The PDK used here is IHP SG13G2 with a modified .lib file: the timing, capacitance and power values were changed, while the .lef, .gds and wire RC files are unchanged. All results below are for the modified .lib, and differ from what the original PDK gives.

### config.mk
export PLATFORM = ihp-sg13g2
export DESIGN_NAME = botao_debounce
export DESIGN_NICKNAME = d
export VERILOG_FILES = /design/src/rtl/botao_debounce.sv
export SDC_FILE = /design/constraint.sdc
export NUM_CORES = 1
export LEC_CHECK = 0
export BUFFER_PORTS_ARGS = -buffer_cell sg13g2_buf_2
export CELL_PAD_IN_SITES_DETAIL_PLACEMENT = 2
export CELL_PAD_IN_SITES_GLOBAL_PLACEMENT = 2
export CORE_AREA = 18 18 89 92
export CTS_BUF_LIST = sg13g2_buf_8 sg13g2_buf_16
export DETAILED_ROUTE_END_ITERATION = 10
export DIE_AREA = 0 0 107 110
export LIB_FILES = /design/modified/sg13g2_stdcell_typ_1p20V_25C.lib
export PLACE_DENSITY = 0.95
export SYNTH_ARGS = -nofsm -noshare
export SYNTH_HDL_FRONTEND = slang
export SYNTH_SLANG_ARGS = --single-unit
export TNS_END_PERCENT = 1
### constraint.sdc
create_clock -name clk -period 1.5 [get_ports clk]
set_input_delay 0.3 -clock clk [delete_from_list [all_inputs] [get_ports clk]]
set_output_delay 0.3 -clock clk [all_outputs]
set_load 0.05 [all_outputs]
### src/rtl/botao_debounce.sv
// -----------------------------------------------------------------------------
// botao_debounce
//   Multi-channel push-button conditioner. Each raw button input is brought
//   into the clk domain through a two-flop synchroniser and then debounced:
//   a level change is accepted only after DB_CYCLES consecutive synchronised
//   samples disagree with the current debounced level. Accepted presses
//   (debounced 0->1) produce a one-cycle strobe, and a MODE-selected result
//   is presented on detect.
//
// Parameters
//   N_CH      number of independent channels (1..16)
//   DB_CYCLES consecutive disagreeing samples needed to accept a change (1..255)
//   MODE      detect behaviour: 0 = press strobe, 1 = toggle per press,
//             2 = debounced level
//
// Ports
//   clk     in   1     system clock, rising edge
//   rst_n   in   1     asynchronous active-low reset
//   press   in   N_CH  raw asynchronous button inputs, 1 = pressed
//   detect  out  N_CH  MODE-selected per-channel result
//   pulse   out  N_CH  one-cycle strobe per accepted press
//   stable  out  N_CH  current debounced level
// -----------------------------------------------------------------------------
module botao_debounce #(
  parameter int N_CH      = 4,
  parameter int DB_CYCLES = 4,
  parameter int MODE      = 1
) (
  input  logic            clk,
  input  logic            rst_n,
  input  logic [N_CH-1:0] press,
  output logic [N_CH-1:0] detect,
  output logic [N_CH-1:0] pulse,
  output logic [N_CH-1:0] stable
);

  // Wide enough to hold DB_CYCLES; the counter itself never goes past
  // DB_CYCLES-1 because reaching that value on a disagreeing sample is the
  // acceptance point.
  localparam int             CW       = $clog2(DB_CYCLES + 1);
  localparam logic [CW-1:0]  CNT_LAST = CW'(DB_CYCLES - 1);
  localparam logic [CW-1:0]  CNT_ONE  = CW'(1);

  logic [N_CH-1:0] s1;
  logic [N_CH-1:0] s2;
  logic [CW-1:0]   cnt      [N_CH];
  logic [CW-1:0]   cnt_nxt  [N_CH];
  logic [N_CH-1:0] stable_nxt;
  logic [N_CH-1:0] rise;
  logic [N_CH-1:0] detect_nxt;

  // Two-flop synchroniser; nothing downstream looks at press directly.
  always_ff @(posedge clk or negedge rst_n) begin
    if (!rst_n) begin
      s1 <= '0;
      s2 <= '0;
    end else begin
      s1 <= press;
      s2 <= s1;
    end
  end

  // Debounce qualification. Any sample that agrees with the debounced level
  // restarts the count, so a bounce mid-count costs the whole run.
  always_comb begin
    stable_nxt = stable;
    rise       = '0;
    for (int i = 0; i < N_CH; i++) begin
      cnt_nxt[i] = '0;
      if (s2[i] != stable[i]) begin
        if (cnt[i] == CNT_LAST) begin
          stable_nxt[i] = s2[i];
          rise[i]       = s2[i];
        end else begin
          cnt_nxt[i] = cnt[i] + CNT_ONE;
        end
      end
    end
  end

  // detect is registered alongside pulse/stable so all three outputs change
  // on the same edge.
  always_comb begin
    detect_nxt = stable_nxt;
    case (MODE)
      0:       detect_nxt = rise;
      1:       detect_nxt = detect ^ rise;
      default: detect_nxt = stable_nxt;
    endcase
  end

  always_ff @(posedge clk or negedge rst_n) begin
    if (!rst_n) begin
      for (int i = 0; i < N_CH; i++) begin
        cnt[i] <= '0;
      end
      stable <= '0;
      pulse  <= '0;
      detect <= '0;
    end else begin
      for (int i = 0; i < N_CH; i++) begin
        cnt[i] <= cnt_nxt[i];
      end
      stable <= stable_nxt;
      pulse  <= rise;
      detect <= detect_nxt;
    end
  end

endmodule

### ihp-sg13g2_excerpts/config.mk
# Excerpt of ihp-sg13g2/config.mk
# A value set with ?= is a default, which the design's own settings replace.
export DONT_USE_CELLS += \
sg13g2_lgcp_1 \
sg13g2_sighold \
sg13g2_slgcp_1 \
sg13g2_dfrbp_2
export IO_PLACER_V ?= Metal2
export IO_PLACER_H ?= Metal3
export MIN_ROUTING_LAYER    ?= Metal2
export MAX_ROUTING_LAYER    ?= Metal5
### ihp-sg13g2_excerpts/tech.lef
# Excerpt of ihp-sg13g2/lef/sg13g2_tech.lef
LAYER Metal1
  TYPE ROUTING ;
  DIRECTION HORIZONTAL ;
  PITCH 0.42 ;
  WIDTH 0.16 ;
END Metal1
LAYER Metal2
  TYPE ROUTING ;
  DIRECTION VERTICAL ;
  PITCH 0.48 ;
  WIDTH 0.20 ;
END Metal2
LAYER Metal3
  TYPE ROUTING ;
  DIRECTION HORIZONTAL ;
  PITCH 0.42 ;
  WIDTH 0.20 ;
END Metal3
LAYER Metal4
  TYPE ROUTING ;
  DIRECTION VERTICAL ;
  PITCH 0.48 ;
  WIDTH 0.20 ;
END Metal4
LAYER Metal5
  TYPE ROUTING ;
  DIRECTION HORIZONTAL ;
  PITCH 0.42 ;
  WIDTH 0.20 ;
END Metal5
# Excerpt of ihp-sg13g2/lef/sg13g2_stdcell.lef
SITE CoreSite
  CLASS CORE ;
  SIZE 0.48 BY 3.78 ;
END CoreSite
### ihp-sg13g2_excerpts/setRC.tcl
# Excerpt of ihp-sg13g2/setRC.tcl
# Resistance in kohm and capacitance in pF, per um of wire. Final timing uses extracted values instead.
set_layer_rc -layer Metal2 -resistance 2.53519E-03 -capacitance 1.69121E-04
set_layer_rc -layer Metal3 -resistance 1.54329E-03 -capacitance 1.82832E-04
set_layer_rc -layer Metal4 -resistance 6.31424E-04 -capacitance 1.66454E-04
set_layer_rc -layer Metal5 -resistance 6.84051E-04 -capacitance 8.57431E-05
set_wire_rc -signal -resistance 2.07259E-03 -capacitance 1.73072E-04
set_wire_rc -clock -resistance 2.48603E-03 -capacitance 1.44812E-04
### ihp-sg13g2_excerpts/modified/cells.lib
/* modified .lib (not the original values) */
/* An excerpt, not the whole library; the values are the modified ones that the flow read. Cells:
   for some kinds of gate, the type with the most instances after synthesis. It also covers part of
   the worst setup path after synthesis. Delay tables are given for some arcs of that path, cut to
   the rows and columns near its slews and loads. Of an arc's conditions, only those that set its
   delay on the path are kept. Further tables are examples, with their first few index points only.
   Other cells, attributes and tables are omitted. */
/* /design/modified/sg13g2_stdcell_typ_1p20V_25C.lib (modified) */
library (sg13g2_stdcell_typ_1p20V_25C) {
  delay_model : table_lookup;
  capacitive_load_unit (1,pf);
  leakage_power_unit : "1pW";
  time_unit : "1ns";
  voltage_unit : "1V";
  input_threshold_pct_fall : 50;
  input_threshold_pct_rise : 50;
  nom_voltage : 1.2;
  output_threshold_pct_fall : 50;
  output_threshold_pct_rise : 50;
  slew_lower_threshold_pct_fall : 20;
  slew_lower_threshold_pct_rise : 20;
  slew_upper_threshold_pct_fall : 80;
  slew_upper_threshold_pct_rise : 80;
  power_lut_template (POWER_7x7ds1) {
    variable_1 : input_transition_time;
    variable_2 : total_output_net_capacitance;
  }
  lu_table_template (TIMING_DELAY_7x7ds1) {
    variable_1 : input_net_transition;
    variable_2 : total_output_net_capacitance;
  }
  power_lut_template (passive_POWER_7x1ds1) {
    variable_1 : input_transition_time;
  }
  cell (sg13g2_dfrbpq_1) {
    area : 48.9888;
    cell_leakage_power : 724.933;
    pin (Q) {
      direction : "output";
      function : "IQ";
      timing () {
        related_pin : "CLK";
        timing_sense : non_unate;
        timing_type : rising_edge;
        cell_fall (TIMING_DELAY_7x7ds1) {
          index_1 ("0.0186, 0.0966, 0.174");
          index_2 ("0.039, 0.0648, 0.108");
          values ( \
            "0.158425, 0.195558, 0.257694", \
            "0.183042, 0.220156, 0.282194", \
            "0.199432, 0.236534, 0.29857" \
          );
        }
      }
    }
    pin (CLK) {
      direction : "input";
      capacitance : 0.00312974;
      internal_power () {
        rise_power (passive_POWER_7x1ds1) {
          index_1 ("0.0186, 0.0966, 0.174");
          values ( \
            "0.00938978, 0.00906142, 0.00908386" \
          );
        }
      }
    }
    pin (D) {
      direction : "input";
      capacitance : 0.00160417;
    }
    pin (RESET_B) {
      direction : "input";
      capacitance : 0.00574793;
    }
    ff (IQ,IQN) {
      clear : "RESET_B'";
      clocked_on : "CLK";
      next_state : "D";
    }
  }
  cell (sg13g2_inv_4) {
    area : 10.8864;
    cell_leakage_power : 166.247;
    pin (Y) {
      direction : "output";
      function : "!(A)";
      timing () {
        related_pin : "A";
        timing_sense : negative_unate;
        timing_type : combinational;
        cell_rise (TIMING_DELAY_7x7ds1) {
          index_1 ("0.0186, 0.0966");
          index_2 ("0.001, 0.0936");
          values ( \
            "0.013368, 0.0675277", \
            "0.0248528, 0.101459" \
          );
        }
      }
    }
    pin (A) {
      direction : "input";
      capacitance : 0.0135775;
    }
  }
  cell (sg13g2_mux2_2) {
    area : 19.9584;
    cell_leakage_power : 225.783;
    pin (X) {
      direction : "output";
      function : "(!S*A0)+(S*A1)";
      timing () {
        related_pin : "A0";
        timing_sense : positive_unate;
        timing_type : combinational;
        cell_rise (TIMING_DELAY_7x7ds1) {
          index_1 ("0.0186, 0.0966, 0.174");
          index_2 ("0.001, 0.0468, 0.078");
          values ( \
            "0.0693088, 0.129177, 0.16322", \
            "0.0983205, 0.158533, 0.19252", \
            "0.119397, 0.180874, 0.21485" \
          );
        }
      }
    }
    pin (A0) {
      direction : "input";
      capacitance : 0.0036037;
    }
    pin (A1) {
      direction : "input";
      capacitance : 0.00373785;
    }
    pin (S) {
      direction : "input";
      capacitance : 0.00655483;
    }
  }
  cell (sg13g2_nand2_2) {
    area : 10.8864;
    cell_leakage_power : 184.684;
    pin (Y) {
      direction : "output";
      function : "!(A*B)";
      timing () {
        related_pin : "A";
        timing_sense : negative_unate;
        timing_type : combinational;
        cell_rise (TIMING_DELAY_7x7ds1) {
          index_1 ("0.0186, 0.0966, 0.174");
          index_2 ("0.001, 0.0468");
          values ( \
            "0.0151292, 0.0641529", \
            "0.0288392, 0.0957205", \
            "0.0354636, 0.120593" \
          );
        }
      }
    }
    pin (A) {
      direction : "input";
      capacitance : 0.00743685;
    }
    pin (B) {
      direction : "input";
      capacitance : 0.00759846;
    }
  }
  cell (sg13g2_nor2_1) {
    area : 7.2576;
    cell_leakage_power : 62.1926;
    pin (Y) {
      direction : "output";
      function : "!(A+B)";
      internal_power () {
        related_pin : "B";
        rise_power (POWER_7x7ds1) {
          index_1 ("0.0186, 0.0966, 0.174");
          index_2 ("0.001, 0.0234, 0.039");
          values ( \
            "0.00184645, 0.0021918, 0.00219388", \
            "0.00177749, 0.00198243, 0.00201179", \
            "0.00190487, 0.00196415, 0.00197988" \
          );
        }
      }
    }
    pin (A) {
      direction : "input";
      capacitance : 0.00407451;
    }
    pin (B) {
      direction : "input";
      capacitance : 0.00391154;
    }
  }
  cell (sg13g2_nor4_2) {
    area : 21.7728;
    pin (Y) {
      direction : "output";
      function : "!(A+B+C+D)";
      timing () {
        related_pin : "B";
        timing_sense : negative_unate;
        timing_type : combinational;
        cell_rise (TIMING_DELAY_7x7ds1) {
          index_1 ("0.0966, 0.174, 0.3294");
          index_2 ("0.001, 0.0468");
          values ( \
            "0.131772, 0.407908", \
            "0.148284, 0.429142", \
            "0.171035, 0.469407" \
          );
        }
      }
    }
    pin (A) {
      direction : "input";
      capacitance : 0.0077169;
    }
    pin (B) {
      direction : "input";
      capacitance : 0.00766099;
    }
    pin (C) {
      direction : "input";
      capacitance : 0.00760056;
    }
    pin (D) {
      direction : "input";
      capacitance : 0.00741552;
    }
  }
  cell (sg13g2_xnor2_1) {
    area : 14.5152;
    cell_leakage_power : 243.459;
    pin (Y) {
      direction : "output";
      function : "!(A^B)";
      internal_power () {
        related_pin : "B";
        rise_power (POWER_7x7ds1) {
          index_1 ("0.0186, 0.0966, 0.174");
          index_2 ("0.001, 0.0234");
          values ( \
            "0.00604554, 0.00602042", \
            "0.00578928, 0.00590909", \
            "0.00579352, 0.00591969" \
          );
        }
      }
    }
    pin (A) {
      direction : "input";
      capacitance : 0.00792672;
    }
    pin (B) {
      direction : "input";
      capacitance : 0.00717452;
    }
  }
  cell (sg13g2_xor2_1) {
    area : 14.5152;
    pin (X) {
      direction : "output";
      function : "(A^B)";
      timing () {
        related_pin : "B";
        timing_sense : positive_unate;
        timing_type : combinational;
        when : "!A";
        cell_rise (TIMING_DELAY_7x7ds1) {
          index_1 ("0.0966, 0.174");
          index_2 ("0.001, 0.0234");
          values ( \
            "0.0881261, 0.196574", \
            "0.105798, 0.214309" \
          );
        }
      }
    }
    pin (A) {
      direction : "input";
      capacitance : 0.00810083;
    }
    pin (B) {
      direction : "input";
      capacitance : 0.00724121;
    }
  }
}
Results with the modified .lib:
# --- Yosys cells after proc, flatten, opt, wreduce, memory -nomap -nowiden ---
# Index checks and enable logic that the tools add are counted.
op_classes:
  n_addsub: 4
  n_eq_ne: 8
  n_mux: 16
  bitwise_logic: 1
  n_reduce_logical: 4
op_table:
  columns: ["op", "n"]
  rows:
  - ["3-bit two-way mux", 8]
  - ["3-bit by 1-bit adder with 3-bit output, second input constant", 4]
  - ["3-bit by 2-bit == test with 1-bit output, second input constant", 4]
  - ["1-bit two-way mux", 8]
  - ["2-bit AND reduction", 4]
  - ["1-bit inequality test", 4]
  - ["4-bit bitwise XOR", 1]
totals:
  ff_bits: 32
  in_bits: 6
  output_inout_bits: 12

# --- Logic depth before layout (Yosys ltp) ---
depth:
  ltp_word: 4
  mapped_depth: 3
  mapped_depth_nobuf: 3

# --- Least setup slack after synthesis ---
# Ideal clock, no wire load.
synth_path:
  path_kind: "reg2reg"
  from: "register stable[0]"
  to: "register detect[0]"
  setup_ns: 0.080
  t_arrival_ns: 0.485
  required_ns: 1.420
  slack_ns: 0.934
  path_stages_with_launch: 3
  synth_period_minus_slack_ns: 0.566
  path_cell_list: "dfrbpq_1 > nor4_2 > xor2_1"
synth_between:
  elab_chain_cells: 3
synth_lines:
  columns: ["item", "line", "text"]
  rows:
  - ["start, declared", "34", "output logic [N_CH-1:0] stable"]
  - ["start signal, assigned", "104", "stable <= stable_nxt;"]
  - ["1-bit inequality test", "70", "if (s2[i] != stable[i]) begin"]
  - ["1-bit two-way mux", "70", null]
  - ["named net rise[0]", "49", "logic [N_CH-1:0] rise;"]
  - ["4-bit bitwise XOR", "87", "1: detect_nxt = detect ^ rise;"]
  - ["named net detect_nxt[0]", "50", "logic [N_CH-1:0] detect_nxt;"]
  - ["end signal, assigned", "106", "detect <= detect_nxt;"]
  - ["end, declared", "32", "output logic [N_CH-1:0] detect,"]
# The timed path passes the listed nets, and every way through them passes these cells.
# A chain may end at the register's enable or synchronous reset.

# --- Worst setup path in the final report ---
layout_path:
  from: "register stable[2]"
  to: "output stable[2]"
# No word-level cell between the ends.

# --- Use of the excerpt's cells after synthesis ---
synth_cell_usage:
  columns: ["lib_cell", "n", "area_um2"]
  rows:
  - ["dfrbpq_1", 32, 1567.6]
  - ["nor2_1", 16, 116.1]
  - ["xnor2_1", 8, 116.1]
  - ["nor4_2", 4, 87.1]
  - ["mux2_2", 4, 79.8]
  - ["xor2_1", 4, 58.1]
  - ["inv_4", 4, 43.5]
  - ["nand2_2", 4, 43.5]
  - ["types not in the excerpt (1)", 4, 29.0]
  - ["total", 80, 2141.0]

# --- Slew, load and delay along the worst setup path after synthesis ---
# Ideal clock, no wire load.
synth_launch:
  path_kind: "reg2reg"
  launch_clk_at_ns: 0.0000
synth_arcs:
  columns: ["lib_cell", "arc", "edge_in_out", "in_slew_ns", "fanout", "load_cap_pF", "cell_delay_ns"]
  rows:
  - ["dfrbpq_1", "CLK -> Q", "rise -> fall", 0.0000, 4, 0.0684, 0.1948]
  - ["nor4_2", "B -> Y", "fall -> rise", 0.1383, 2, 0.0090, 0.1890]
  - ["xor2_1", "B -> X", "rise -> rise", 0.1424, 1, 0.0016, 0.1014]
synth_path_end:
  t_arrival_ns: 0.4853
  required_ns: 1.4196
  slack_ns: 0.9343

Results with the modified .lib:
==> metrics.cfg <==
[cells_and_area]
area_growth_pct = 18.6
drive_gt1_share_pct = 39.1
nNetsFinal = 118
final_common_cell = dfrbpq_1
multi_input_area_sq_um = 530
final-seq-area_sq_um = 1570
fin_util_pct = 50.1
diodes = 0
final_cell_mix = dfrbpq_1, buf_2, nor2_1
n_fill_cell = 295

[die]
initial_core_util_pct = 42.2
coreArea_sq_um = 5070
die_h_microns = 110
tap_cells = 0
rows = 19
die_width_microns = 107
num_io_pins = 18
die_area_sq_um = 11800

[critical_path]
start_kind = flop
path_depth = 1
cp_max_fo = 4
timing.critical_path.cells = buf_2
crit_path_end_kind = primary output
required_ps = 1200
cp.arrival_ps = 440
critPathKind = reg2out
crit_path_top_delay_cell = dfrbpq_1
crit_family = flip-flops
r2r_cells = 3
max_stage_delay_ps = 160
crit_buf_inv = 1

[sta]
hold_violations = 0
fin_ws_ps = 765
drv_slew = 0
hold_slack_ps = 124
clock.fmax_mhz = 1360
period_needed_ps = 735
relSlewSlack_pct = 91.9
clock_skew_ps = 1.92
rsz0062_at_grt = false
tightest_slew_ps = 204
setup-violations-final = 0
drv_fanout = 0
period_share_pct = 49.0
tns_ps = 0

[drt]
antenna_left = 0
vias = 645
via_per_inst = 5.86
routed_wl_microns = 3100
drc = 0
drtIter0Drc = 29
wl_per_cell_microns = 28.2
dr.pass1.iters = 4

[global_route]
grt_pass1_vias = 749
antenna_found_initial = 0
grt_start_max_net_pins = 9
grt_first_pass_wirelength_microns = 5070
overflow = 0
grt_usage_pct = 4.34

[min_path]
hold_depth = 0
hold_path_class = reg2reg

[pwr]
p_clk_share_pct = 21.8
share_comb_of_total_power_pct = 20.5
powerDensity_nw_per_um2 = 942
pwr-share-seq_pct = 57.7
worst_ir_drop_vdd_uv = 5230
p_sw_share_pct = 31.3
p_leak_nw = 152
intPower_mw = 1.64
p_sw_uw = 748
p_total_mw = 2.39

[clock_tree]
cts.repair.resized = 0
h-tree-depth = 3
cts_max_path_buffers = 2
clock-sinks = 32
cts-root-buf = buf_8
clkLatencyLatePin_ps = 140
numCtsBuffers = 9
postCtsSetupRepairBufs = 0
cts_tree = built
path_clk_slew_ps = 20
hold_buffers = 0

[placed_design]
port_buffers = 17
place_congestion = 0.461
dp_hpwl_microns = 2160
pre_cts_slack_ps = 680

[synthesis]
syn_area_per_cell_sq_um = 26.8
mappedNetlistNets = 86
synth_warnings = 1
synth_area_sq_um = 2140
ys_seq_area_share_pct = 73.2
synth.distinct_cells = 9
netlist_instances = 80
synth_seq_cells = 32

[flow_run]
maxCapViolCount = 0

[run_status]
status = finished, final reports clean

## cells in the mapped netlist
library cell | count | area share, %
dfrbpq_1 | 32 | 73
nor2_1 | 16 | 5.4
xnor2_1 | 8 | 5.4
inv_4 | 4 | 2.0
mux2_2 | 4 | 3.7
nand2_1 | 4 | 1.4
nand2_2 | 4 | 2.0
nor4_2 | 4 | 4.1
xor2_1 | 4 | 2.7
## path summary, 6_finish.rpt
path	from	endpoint	slack (ps)
max in group asynchronous	rst_n	pulse[1]$_DFF_PN0_	840
worst max register to register	s2[2]$_DFF_PN0_	detect[2]$_DFF_PN0_	920
min in group asynchronous	rst_n	s1[2]$_DFF_PN0_	300
worst min-delay path	s1[1]$_DFF_PN0_	s2[1]$_DFF_PN0_	120
worst min register to register	s1[1]$_DFF_PN0_	s2[1]$_DFF_PN0_	120
worst max-delay path	stable[2]$_DFFE_PN0P_	stable[2]	760
## through the flow
step | cells | cell area [sq um]
after CTS | 110 | 2540
after floorplan | 80 | 2140
after global placement | 101 | 2330
after detailed placement | 101 | 2330
after global routing | 110 | 2540
final | 110 | 2540
## cell type report
cell class,count,share of cell area [%]
inverters,4,1.72
multi-input cells,44,20.9
clock buffers,9,8.36
flip-flops and latches,32,61.8
repair buffers,21,7.29
## layer usage
metal   global-route usage (%)  vias to the layer above  wire (microns)
Metal1                       -                      346               -
Metal2                    11.9                      297            1880
Metal3                    6.03                        2            1220
Metal4                       0                        0               3
Metal5                       0                        -               0
## registers in the layout, indices dropped and copies added (netlist names)
| name | flops |
|---|---|
| cnt | 12 |
| detect | 4 |
| pulse | 4 |
| s1 | 4 |
| s2 | 4 |
| stable | 4 |
## power by group through the flow
| stage | Combinational [mW] | Clock, mW | Sequential, mW |
|---|---|---|---|
| global placement | 0.466 | 0 | 1.37 |
| global route | 0.538 | 0.570 | 1.40 |
| finish | 0.490 | 0.522 | 1.38 |
| floorplan | 0.172 | 0 | 1.54 |
| detailed placement | 0.490 | 0 | 1.38 |
| CTS | 0.503 | 0.537 | 1.38 |
## logic make-up (layout without fill, tap and decap cells)
group	after synthesis	after routing	share of synthesized area, %
buffers and inverters	4	34	2.03
multiplexers	4	4	3.73
flip-flops	32	32	73.2
XOR/XNOR	12	12	8.14
AND/OR/NAND/NOR	28	28	12.9
Note: power is estimated with default switching activity, not from simulation.
